File: config.mk
export PLATFORM = asap7
export DESIGN_NAME = inst_fetch
export DESIGN_NICKNAME = d
export VERILOG_FILES = /design/src/rtl/inst_fetch.sv
export SDC_FILE = /design/constraint.sdc
export NUM_CORES = 1
export LEC_CHECK = 0
export BUFFER_PORTS_ARGS = -buffer_cell BUFx2_ASAP7_75t_R
export CORE_MARGIN = 2
export CORE_UTILIZATION = 45
export CORNER = BC
export CTS_CLUSTER_DIAMETER = 10
export DETAILED_ROUTE_END_ITERATION = 16
export PLACE_DENSITY = 0.71
export SETUP_SLACK_MARGIN = 5.0
export SKIP_CTS_REPAIR_TIMING = 1
export SLEW_MARGIN = 25
export SYNTH_ARGS = -nofsm -noshare
export SYNTH_HDL_FRONTEND = slang
export SYNTH_SLANG_ARGS = --single-unit
File: constraint.sdc
# times in ps, capacitances in fF
create_clock -name clk -period 225 [get_ports clk]
set_input_delay 0 -clock clk [delete_from_list [all_inputs] [get_ports clk]]
set_output_delay 0 -clock clk [all_outputs]
set_load 1 [all_outputs]
File: src/rtl/inst_fetch.sv
// Instruction-fetch stage: owns the PC and issues instruction reads to the RAM2 controller.
// It presents one registered instruction downstream over a valid/ready handshake.
module inst_fetch #(
    parameter int unsigned     ADDR_W   = 18,
    parameter int unsigned     PC_W     = 16,
    parameter logic [PC_W-1:0] RESET_PC = '0
) (
    input  logic              clk,
    input  logic              rst,
    output logic              need_to_work_if,
    output logic [ADDR_W-1:0] mem_addr_if,
    input  logic [15:0]       if_result,
    input  logic              if_work_done,
    input  logic              redirect_en,
    input  logic [PC_W-1:0]   redirect_pc,
    output logic              inst_valid,
    input  logic              inst_ready,
    output logic [15:0]       inst,
    output logic [PC_W-1:0]   inst_pc,
    output logic [15:0]       fetch_wait_cnt,
    output logic [15:0]       inst_count
);

    typedef enum logic [0:0] {StFetch, StHold} state_e;

    state_e          state_q, state_d;
    logic [PC_W-1:0] pc_q, pc_d;
    logic [15:0]     inst_q, inst_d;
    logic [PC_W-1:0] inst_pc_q, inst_pc_d;
    logic            valid_q, valid_d;
    logic [15:0]     wait_cnt_q, wait_cnt_d;
    logic [15:0]     inst_cnt_q, inst_cnt_d;

    always_comb begin
        state_d    = state_q;
        pc_d       = pc_q;
        inst_d     = inst_q;
        inst_pc_d  = inst_pc_q;
        valid_d    = valid_q;
        wait_cnt_d = wait_cnt_q;
        inst_cnt_d = inst_cnt_q;

        // A redirect wins over a completing read and over a downstream accept.
        if (redirect_en) begin
            pc_d    = redirect_pc;
            valid_d = 1'b0;
            state_d = StFetch;
        end else begin
            unique case (state_q)
                StFetch: begin
                    if (if_work_done) begin
                        inst_d    = if_result;
                        inst_pc_d = pc_q;
                        valid_d   = 1'b1;
                        pc_d      = pc_q + PC_W'(1);
                        state_d   = StHold;
                    end else if (wait_cnt_q != 16'hffff) begin
                        wait_cnt_d = wait_cnt_q + 16'd1;
                    end
                end
                StHold: begin
                    if (inst_ready) begin
                        inst_cnt_d = inst_cnt_q + 16'd1;
                        valid_d    = 1'b0;
                        state_d    = StFetch;
                    end
                end
                default: state_d = StFetch;
            endcase
        end
    end

    always_ff @(posedge clk) begin
        if (rst) begin
            state_q    <= StFetch;
            pc_q       <= RESET_PC;
            inst_q     <= 16'h0000;
            inst_pc_q  <= '0;
            valid_q    <= 1'b0;
            wait_cnt_q <= 16'h0000;
            inst_cnt_q <= 16'h0000;
        end else begin
            state_q    <= state_d;
            pc_q       <= pc_d;
            inst_q     <= inst_d;
            inst_pc_q  <= inst_pc_d;
            valid_q    <= valid_d;
            wait_cnt_q <= wait_cnt_d;
            inst_cnt_q <= inst_cnt_d;
        end
    end

    // The PC only moves on done/redirect/reset, so the address is stable for a whole transaction.
    assign need_to_work_if = (state_q == StFetch);
    assign mem_addr_if     = {{(ADDR_W - PC_W){1'b0}}, pc_q};
    assign inst_valid      = valid_q;
    assign inst            = inst_q;
    assign inst_pc         = inst_pc_q;
    assign fetch_wait_cnt  = wait_cnt_q;
    assign inst_count      = inst_cnt_q;

endmodule

Yosys cells after proc, flatten, opt, wreduce, memory -nomap -nowiden
Cells that the tools add are included. W data, S select, Z words.

Register bits after elaboration: 82. Input port bits: 37. Logic and storage cells: 33.

$add $sub $neg: 3. Equal/unequal tests: 4. Mux-type cells: 9. Bitwise logic cells: 3. Reduce and logical (&&, ||, !) cells: 7.

Operator list (count): $add A16 B1 Y16 const B (3); $mux W16 (3); $ne A16 B16 Y1 const B (1); $reduce_and A3 Y1 (2); $mux W1 (4); $ne A2 B2 Y1 const B (2); $pmux W1 S2 (2); $reduce_and A2 Y1 (2); $reduce_and A4 Y1 (1); $not A1 Y1 (3); $ne A2 B1 Y1 const B (1); $reduce_bool A2 Y1 (1); $reduce_or A2 Y1 (1).

Logic depth before layout (Yosys ltp)
Gate-level depths: netlist of the first run.

Depth in word-level cells: 4. Depth in mapped cells: 7. Mapped depth without buffers: 5.

Least setup slack after synthesis of the first run
OpenSTA, ideal clock, no wires.

Path kind: register to register. From: register inst_cnt_q[0] (netlist: inst_count[0]). To: register inst_cnt_q[13] (netlist: inst_count[13]). Arrival: 179.3 ps. Path slack: 30.5 ps. Stages on the path, launching flop included: 7. Path buffers: 1. Period minus slack after synthesis: 194.5 ps. Cell sequence: DFFHQNx1 OR2x2 OR5x1 BUFx6f OR4x1 OAI21x1 AND3x2.

Cells in the longest elaborated chain, start to end: 1.

Ends and longest elaborated chain: start, declared (RTL line 32) `logic [15:0] inst_cnt_q, inst_cnt_d;`; start signal, assigned (RTL line 89) `inst_cnt_q <= inst_cnt_d;`; $add A16 B1 Y16 (RTL line 63) `inst_cnt_d = inst_cnt_q + 16'd1;`.

Every way passes these cells. A chain may end at the register's enable or synchronous reset.

Worst setup path after layout of the first run
From: register state_q. To: register pc_q[11].

Cells in the longest elaborated chain, start to end: 2.

Ends and longest elaborated chain: start, declared (RTL line 26) `state_e state_q, state_d;`; start signal, assigned (RTL line 75) `state_q <= StFetch;`; start signal, assigned (RTL line 83) `state_q <= state_d;`; $ne A2 B2 Y1 (no line); $reduce_and A2 Y1 (no line); end signal, assigned (RTL line 84) `pc_q <= pc_d;`; end, declared (RTL line 27) `logic [PC_W-1:0] pc_q, pc_d;`.

Every way passes these cells.

==> metrics.md, run 1 <==
| Metric | Value |
|---|---|
| Most common cell after layout, fill and taps aside | `BUFx2` |
| FMAX | `4.88 GHz` |
| Final nets | `692` |
| Main combinational cell family by area after synthesis | `simple AND/OR/NAND/NOR gates` |
| Fill cells | `654` |
| Initial Util | `46.8%` |
| M4 wire length | `149 um` |
| Lkg Pwr | `46.5 nW` |
| GP Congestion | `0.539` |
| CP delay by family, top | `simple AND/OR/NAND/NOR gates` |
| Area occupied by multi-input gates | `26.3 um^2` |
| Most frequent cells in the layout | `213 x BUFx2, 87 x INVx1, 82 x DFFHQNx1` |
| Setup TNS | `0 ps` |
| Area share of and/or/nand/nor cells after synthesis | `24.4%` |
| Syn Area/Cell | `0.126 um^2` |
| Vias in the first global route | `4000` |
| M3 wire length | `600 um` |
| Row cnt | `40` |
| Reg2reg start | `state_q` |
| Worst r2r dst | `pc_q[11]` |
| Netlist area before placement | `56.3 um^2` |
| P&R area growth vs syn | `32.0%` |
| First-pass DRT Iterations | `3` |
| Post-DR vias/cell | `6.29` |
| Crit-path max FO | `15` |
| Seq/Total Area, Yosys | `42.5%` |
| Clock Latency Late Sink | `47 ps` |
| I/O Buffers | `118` |
| Max-slew headroom | `70.1%` |
| Hold EP | `pc_q[12]` |
| First-pass GRT wire length | `2.00 mm` |
| Post-synthesis adder-cell area fraction | `0%` |
| WP buf/inv | `1` |
| Crit-path cells | `NAND2x1, BUFx3, OR4x1, XNOR2x2, OA21x2, NOR2x1` |
| CTS buffer count | `9` |
| Worst-margin pin slew | `95.7 ps` |
| Nature of the critical path endpoint | `flop` |
| Total wire length | `1.37 mm` |
| # diodes | `0` |
| DRT antenna net count | `0` |
| Mapped Cells | `448` |
| Startpoint class of the critical path | `flop` |
| R2r setup slk | `20 ps` |
| Final min period | `205 ps` |
| Power density over the cells | `14800 nW/um^2` |
| Worst Path Required | `263 ps` |
| Max incr delay on CP | `51 ps` |
| CTS Buffer Depth | `2` |
| Vert. Die Dim | `15.2 um` |
| Clock Tree Root | `BUFx4` |
| Hpwl dp | `980 um` |
| Fraction of the mapped netlist area in compound gates | `16.2%` |
| Max-Cap Viols | `0` |
| Share of layout cells above drive strength 1 | `50.5%` |
| Synth top area cells | `DFFHQNx1 42%, OA211x2 8.1%, OR3x1 7.9%` |
| Final period util | `91.2%` |
| Reg2reg path depth | `6` |
| WS Path Type | `flop to flop` |
| Die width | `15.2 um` |
| Final hold vios | `0` |
| Post-synth cell types | `28` |
| RSZ-0062 raised after global routing | `no` |
| Critical path arrival | `243 ps` |
| Post-Layout Cell Count | `737` |
| Max stage delay cell, worst path | `DFFHQNx1` |
| Status | `finished, final reports clean` |
| Register Area | `23.9 um^2` |
| Core Util, Final | `61.8%` |
| GRT overflow | `0` |
| Overall power | `1.10 mW` |
| # H-tree levels | `3` |
| Largest net degree at the start of global routing | `60` |
| WL per Instance | `1.86 um` |
| Final slew viol count | `0` |
| Share of the synthesized area in the top cell type | `42.5%` |
| Residual DRC count | `0` |
| Syn. warnings | `1` |
| M2 wire length | `539 um` |
| Hold path startpoint | `redirect_pc[12]` |
| Leading area contributor after synthesis | `DFFHQNx1` |
| Clock Sink Count | `82` |
| Final Setup Violations | `0` |
| Tot GR Track Use | `6.75%` |
| Worst vdd ir | `0.00878 V` |
| CTS tree | `built` |
| Post-Place Cells | `632` |
| DRT iter0 DRCs | `107` |
| Worst hold slack | `2.00 ps` |
| Routed vias | `4636` |
| Clock Skew | `3.02 ps` |
| Hold depth | `5` |
| XOR/XNOR share of the synthesized area | `6.17%` |
| Clock transition at the registers of the reported paths | `17 ps` |
| Hold Crit Class | `input pin to flop` |
| Core area | `120 um^2` |
| Seq cells post-synth | `82` |
| DIE AREA | `231 um^2` |
| Io pins | `121` |
layout make-up:
class	count	area share [%]
multi-input combinational	251	35.4
sequential	82	32.2
timing repair buffer	222	22.2
inverter	87	5.12
tap	80	3.14
clock buffer	13	1.84
tie	2	0.118
power by group:
part           internal, mW  total [mW]  switching (mW)
Combinational         0.110       0.197          0.0868
Sequential            0.575       0.586          0.0112
Clock                 0.143       0.317           0.175
logic make-up (layout without fill, tap and decap cells):
group | Yosys count | count (layout)
AOI/OAI and AO/OA | 81 | 81
and+or+nand+nor | 149 | 149
buffers and inverters | 114 | 322
DFF | 82 | 82
xor gates and xnor gates | 21 | 21
other | 1 | 2
sequential cells by signal, summed over array words and instances (netlist names):
register	cells
fetch_wait_cnt	16
inst	16
inst_count	16
inst_pc	16
pc_q	16
inst_valid	1
state_q	1
worst max-delay path by stage:
stage | endpoint | depth (start not counted) | slack (ps) | start
final | pc_q[11] | 6 | 20 | state_q
after floorplan | inst_count[13] | 6 | 31 | inst_count[0]
after CTS | inst_count[13] | 5 | 20 | inst_count[0]
after global routing | pc_q[11] | 6 | 14 | state_q
after global placement | inst_count[13] | 5 | 18 | inst_count[0]
after detailed placement | inst_count[13] | 5 | 15 | inst_count[0]
stage by stage:
stage	worst slack (ps)	cell area (um^2)
floorplan	30.5	56.3
global placement	17.8	66.2
detailed placement	15.2	66.2
CTS	19.9	67.6
global route	13.7	74.3
finish	19.9	74.3
synth_stat cells:
library cell  number
OR4x1             14
OR3x2              1
BUFx3              1
OAI21x1           16
INVx1             87
NAND2x1           16
OR5x1              8
OR3x1             51
BUFx2             23
AND5x1             1
OR4x2              1
NOR2x1            11
OR2x2              9
DFFHQNx1          82
AO32x1             4
XNOR2x2           14
TIELOx1            1
AND2x2            19
OA211x2           39
XNOR2x1            7
AO21x1             8
AND3x2             3
BUFx6f             3
AOI21x1            2
AND3x1            13
NOR3x1             2
OA21x2            11
AOI211x1           1
worst register-to-register path, delay by kind of cell (launching register included):
kind,cells,stage delay (ps)
compound gates,1,17
xor+xnor,1,25
buf+inv,1,34
flops,1,51
simple gates,3,70
layer usage:
metal | share of wire [%] | GRT usage, %
M6 | 0 | 0
M3 | 44 | 11.3
M7 | 0 | 0
M2 | 39 | 14.9
M5 | 5.9 | 3.72
M4 | 11 | 3.58
No activity file was read; power rests on OpenSTA's default activity.
==> run 2: changes to the inputs <==
--- a/config.mk
+++ b/config.mk
@@ -7,11 +7,11 @@
 export LEC_CHECK = 0
 export BUFFER_PORTS_ARGS = -buffer_cell BUFx2_ASAP7_75t_R
 export CORE_MARGIN = 2
-export CORE_UTILIZATION = 45
+export CORE_UTILIZATION = 35
 export CORNER = BC
 export CTS_CLUSTER_DIAMETER = 10
 export DETAILED_ROUTE_END_ITERATION = 16
-export PLACE_DENSITY = 0.71
+export PLACE_DENSITY_LB_ADDON = 0.3
 export SETUP_SLACK_MARGIN = 5.0
 export SKIP_CTS_REPAIR_TIMING = 1
 export SLEW_MARGIN = 25
==> constraint.sdc (replaced) <==
# times in ps, capacitances in fF
create_clock -name clk -period 240 [get_ports clk]
set_input_delay 0 -clock clk [delete_from_list [all_inputs] [get_ports clk]]
set_output_delay 0 -clock clk [all_outputs]
set_load 1 [all_outputs]
==> metrics.md, run 2 (synthesis gave the netlist of run 1 again) <==
| Metric | Value |
|---|---|
| Max-Cap Viols | `0` |
| Initial Util | `36.0%` |
| Switching Fraction | `25.7%` |
| Int Power | `0.803 mW` |
| Power share of the clock group | `32.4%` |
| Post-DR vias/cell | `6.16` |
| Max-slew headroom | `74.4%` |
| GRT overflow | `0` |
| Largest net degree at the start of global routing | `60` |
| FMAX | `4.77 GHz` |
| Total wire length | `1.40 mm` |
| P&R area growth vs syn | `32.8%` |
| Routed vias | `4607` |
| Most common cell after layout, fill and taps aside | `BUFx2` |
| RSZ-0062 raised after global routing | `no` |
| I/O Buffers | `118` |
| Net Switching | `0.278 mW` |
| # diodes | `0` |
| Final min period | `210 ps` |
| CTS Buffer Depth | `2` |
| Overall power | `1.08 mW` |
| DRT antenna net count | `0` |
| DIE AREA | `278 um^2` |
| Worst-margin pin slew | `82.0 ps` |
| Startpoint class of the critical path | `flop` |
| WL per Instance | `1.88 um` |
| Hpwl dp | `1.01 mm` |
| Core area | `156 um^2` |
| Worst Path Required | `281 ps` |
| Clock Sink Count | `82` |
| Nature of the critical path endpoint | `flop` |
| Clock transition at the registers of the reported paths | `19 ps` |
| Vias in the first global route | `3932` |
| Share of layout cells above drive strength 1 | `50.5%` |
| Most frequent cells in the layout | `213 x BUFx2, 87 x INVx1, 82 x DFFHQNx1` |
| Setup TNS | `0 ps` |
| Clock Skew | `2.95 ps` |
| Sequential Power Share | `50.9%` |
| WS Path Type | `flop to flop` |
| First-pass GRT wire length | `2.02 mm` |
| CTS tree | `built` |
| Hold Crit Class | `input pin to flop` |
| Status | `finished with violations` |
| DRT iter0 DRCs | `97` |
| First-pass DRT Iterations | `4` |
| Final hold vios | `2` |
| # H-tree levels | `3` |
| Tot GR Track Use | `5.61%` |
| Clock Tree Root | `BUFx4` |
| Worst hold slack | `-1.46 ps` |
| Final slew viol count | `0` |
| Die width | `16.7 um` |
| Clock Latency Late Sink | `48 ps` |
| Final period util | `87.4%` |
| Final nets | `688` |
| CTS buffer count | `9` |
| Critical path arrival | `251 ps` |
| Failing checks | `hold timing` |
| Power density over the cells | `14500 nW/um^2` |
| Lkg Pwr | `46.4 nW` |
| Vert. Die Dim | `16.7 um` |
| Crit-path max FO | `10` |
| Final Setup Violations | `0` |
| GP Congestion | `0.537` |
| Row cnt | `46` |
| Worst vdd ir | `0.00394 V` |
| Residual DRC count | `0` |
| Logic pwr share | `16.7%` |
| Io pins | `121` |
[run 2: cell count changes in the layout (fill, tap and decap cells not counted)]
cell | previous run | this run
INVx3 | 0 | 2
BUFx12 | 1 | 2
BUFx6f | 2 | 3
INVx5 | 0 | 1
BUFx3 | 10 | 4
[run 2: worst paths after layout]
check                               startpoint              to  slack (ps)  depth (start not counted)
worst max-delay path                   pc_q[0]        pc_q[14]          30                          6
worst min-delay path                       rst         pc_q[8]          -1                          4
worst max register to register         pc_q[0]        pc_q[14]          30                          6
worst min register to register  inst_count[12]  inst_count[13]          49                          2
[run 2: final cells by class]
cell class	instances	area [um^2]
sequential	82	23.9
clock buffer	13	1.53
fill	845	81.5
tie	2	0.0875
tap	92	2.68
multi-input combinational	251	26.3
timing repair buffer	218	16.2
clock inverter	3	0.248
inverter	87	3.81
[run 2: metrics by stage]
| stage | cells | area (um^2) | worst slack, ps | hold slack, ps | utilization, % |
|---|---|---|---|---|---|
| after global placement | 639 | 66.2 | 32.8 | 18.9 | 42.4 |
| after global routing | 748 | 74.8 | 25.1 | -0.128 | 47.8 |
| final | 748 | 74.8 | 30.1 | -1.46 | 47.8 |
| after floorplan | 449 | 56.3 | 45.5 | 5.17 | - |
| after detailed placement | 639 | 66.2 | 31.6 | 18.9 | 42.4 |
| after CTS | 655 | 68.0 | 35.4 | -35.4 | 43.5 |
[run 2: per-layer routing]
layer | routed length (um) | GRT usage, %
M2 | 556 | 12.6
M3 | 604 | 9.23
M4 | 157 | 2.95
M5 | 86 | 3.00
M6 | 0 | 0
M7 | 0 | 0
[run 2: power groups by stage]
stage / Combinational (mW) / Sequential, mW / Clock (mW)
finish: 0.180 / 0.550 / 0.350
global route: 0.190 / 0.551 / 0.369
CTS: 0.148 / 0.551 / 0.355
detailed placement: 0.147 / 0.570 / 0
global placement: 0.147 / 0.570 / 0
floorplan: 0.101 / 0.569 / 0
[run 2: critical path, cell delays in order, from the launching register on]
cell and delay (ps):
DFFHQNx1 51, OR4x1 48, OR3x2 40, OR3x1 23
AO21x1 16, AOI21x1 9, BUFx2 15
==> run 3: changes to the inputs <==
--- a/config.mk
+++ b/config.mk
@@ -11,6 +11,7 @@
 export CORNER = BC
 export CTS_CLUSTER_DIAMETER = 10
 export DETAILED_ROUTE_END_ITERATION = 16
+export GPL_TIMING_DRIVEN = 0
 export PLACE_DENSITY_LB_ADDON = 0.3
 export SETUP_SLACK_MARGIN = 5.0
 export SKIP_CTS_REPAIR_TIMING = 1
==> metrics.md, run 3 (synthesis gave the netlist of run 1 again) <==
| Metric | Value |
|---|---|
| Pre-CTS setup slack | `32.8 ps` |
| Final hold vios | `0` |
| Vert. Die Dim | `16.7 um` |
| Worst Path Required | `286 ps` |
| GP Congestion | `0.545` |
| Startpoint class of the critical path | `flop` |
| RSZ-0062 raised after global routing | `no` |
| Final period util | `85.7%` |
| Fill cells | `843` |
| WL per Instance | `1.92 um` |
| Status | `finished, final reports clean` |
| Max-Cap Viols | `0` |
| DIE AREA | `278 um^2` |
| Final setup margin | `34.4 ps` |
| Clock Sink Count | `82` |
| CTS Buffer Depth | `2` |
| Clock transition at the registers of the reported paths | `18 ps` |
| Row cnt | `46` |
| Setup TNS | `0 ps` |
| First-pass GRT wire length | `2.14 mm` |
| Lkg Pwr | `47.4 nW` |
| First-pass DRT Iterations | `4` |
| # diodes | `0` |
| I/O Buffers | `117` |
| R2r setup slk | `34 ps` |
| Overall power | `1.08 mW` |
| Share of layout cells above drive strength 1 | `51.5%` |
| Crit-path max FO | `10` |
| P&R area growth vs syn | `34.5%` |
| Max-slew headroom | `83.0%` |
| Core area | `156 um^2` |
| Most frequent cells in the layout | `232 x BUFx2, 87 x INVx1, 82 x DFFHQNx1` |
| Residual DRC count | `0` |
| GRT overflow | `0` |
| DRT iter0 DRCs | `98` |
| Initial Util | `36.0%` |
| Clock Skew | `3.87 ps` |
| DRT antenna net count | `0` |
| Final min period | `206 ps` |
| Core Util, Final | `48.4%` |
| Final Setup Violations | `0` |
| Total wire length | `1.46 mm` |
| Io pins | `121` |
| Largest net degree at the start of global routing | `13` |
| FMAX | `4.86 GHz` |
| Clock Tree Root | `BUFx4` |
| Register Area | `23.9 um^2` |
| Nature of the critical path endpoint | `flop` |
| Final nets | `702` |
| Clock Latency Late Sink | `49 ps` |
| Worst-margin pin slew | `54.4 ps` |
| Final slew viol count | `0` |
| Routed vias | `4762` |
| Power density over the cells | `14300 nW/um^2` |
| Die width | `16.7 um` |
| Post-DR vias/cell | `6.25` |
| Area occupied by multi-input gates | `26.3 um^2` |
| # H-tree levels | `3` |
| Worst vdd ir | `0.00420 V` |
| Hold Crit Class | `input pin to flop` |
| Tot GR Track Use | `6.01%` |
| Hpwl dp | `1.10 mm` |
| CTS buffer count | `9` |
| WS Path Type | `flop to flop` |
| Placed cell areas | `67.5 um^2` |
| Vias in the first global route | `4061` |
| Critical path arrival | `252 ps` |
| CTS tree | `built` |
| Final Cell Area | `75.7 um^2` |
| Most common cell after layout, fill and taps aside | `BUFx2` |
[run 3: cell types whose count changed in the layout (fill, tap and decap cells not counted), sizes merged]
cell | before | now
INV | 90 | 88
BUF | 231 | 247
[run 3: worst max-delay path, cell delays in order, from the launching register on]
cell	delay, ps
DFFHQNx1	51
NAND2x1	36
BUFx2	33
NOR2x1	24
BUFx2	28
OA211x2	27
[run 3: stage by stage]
step,hold slack (ps),cells
floorplan,5.17,449
global placement,18.7,658
detailed placement,19.0,658
CTS,-34.9,674
global route,0.412,762
finish,3.29,762
[run 3: final cells by class]
class | count | area share (%)
multi-input cells | 251 | 34.8
flip-flops and latches | 82 | 31.6
repair buffers | 205 | 19.7
inverters | 87 | 5.03
well taps | 92 | 3.54
plain buffers | 27 | 2.91
clock buffers | 15 | 2.21
tie cells | 2 | 0.116
clock inverters | 1 | 0.0963
[run 3: worst paths after layout]
kind / cells after the start / to / start
max: 5 / inst[13] / state_q
min: 4 / state_q / if_work_done
max reg2reg: 5 / inst[13] / state_q
min reg2reg: 1 / fetch_wait_cnt[7] / fetch_wait_cnt[7]
[run 3: report_power, final]
| group | leakage [nW] | switching, mW | internal, mW |
|---|---|---|---|
| combinational | 32.7 | 0.0809 | 0.102 |
| sequential | 13.4 | 0.0124 | 0.539 |
| clock | 1.36 | 0.176 | 0.169 |
| total | 47.4 | 0.269 | 0.810 |
[run 3: metal layers]
layer	routed length [um]	GRT usage (%)	part of all wire, %
M7	4	0	0.27
M6	0	0	0
M5	82	3.35	5.6
M4	176	3.26	12
M3	646	10.3	44
M2	554	12.9	38
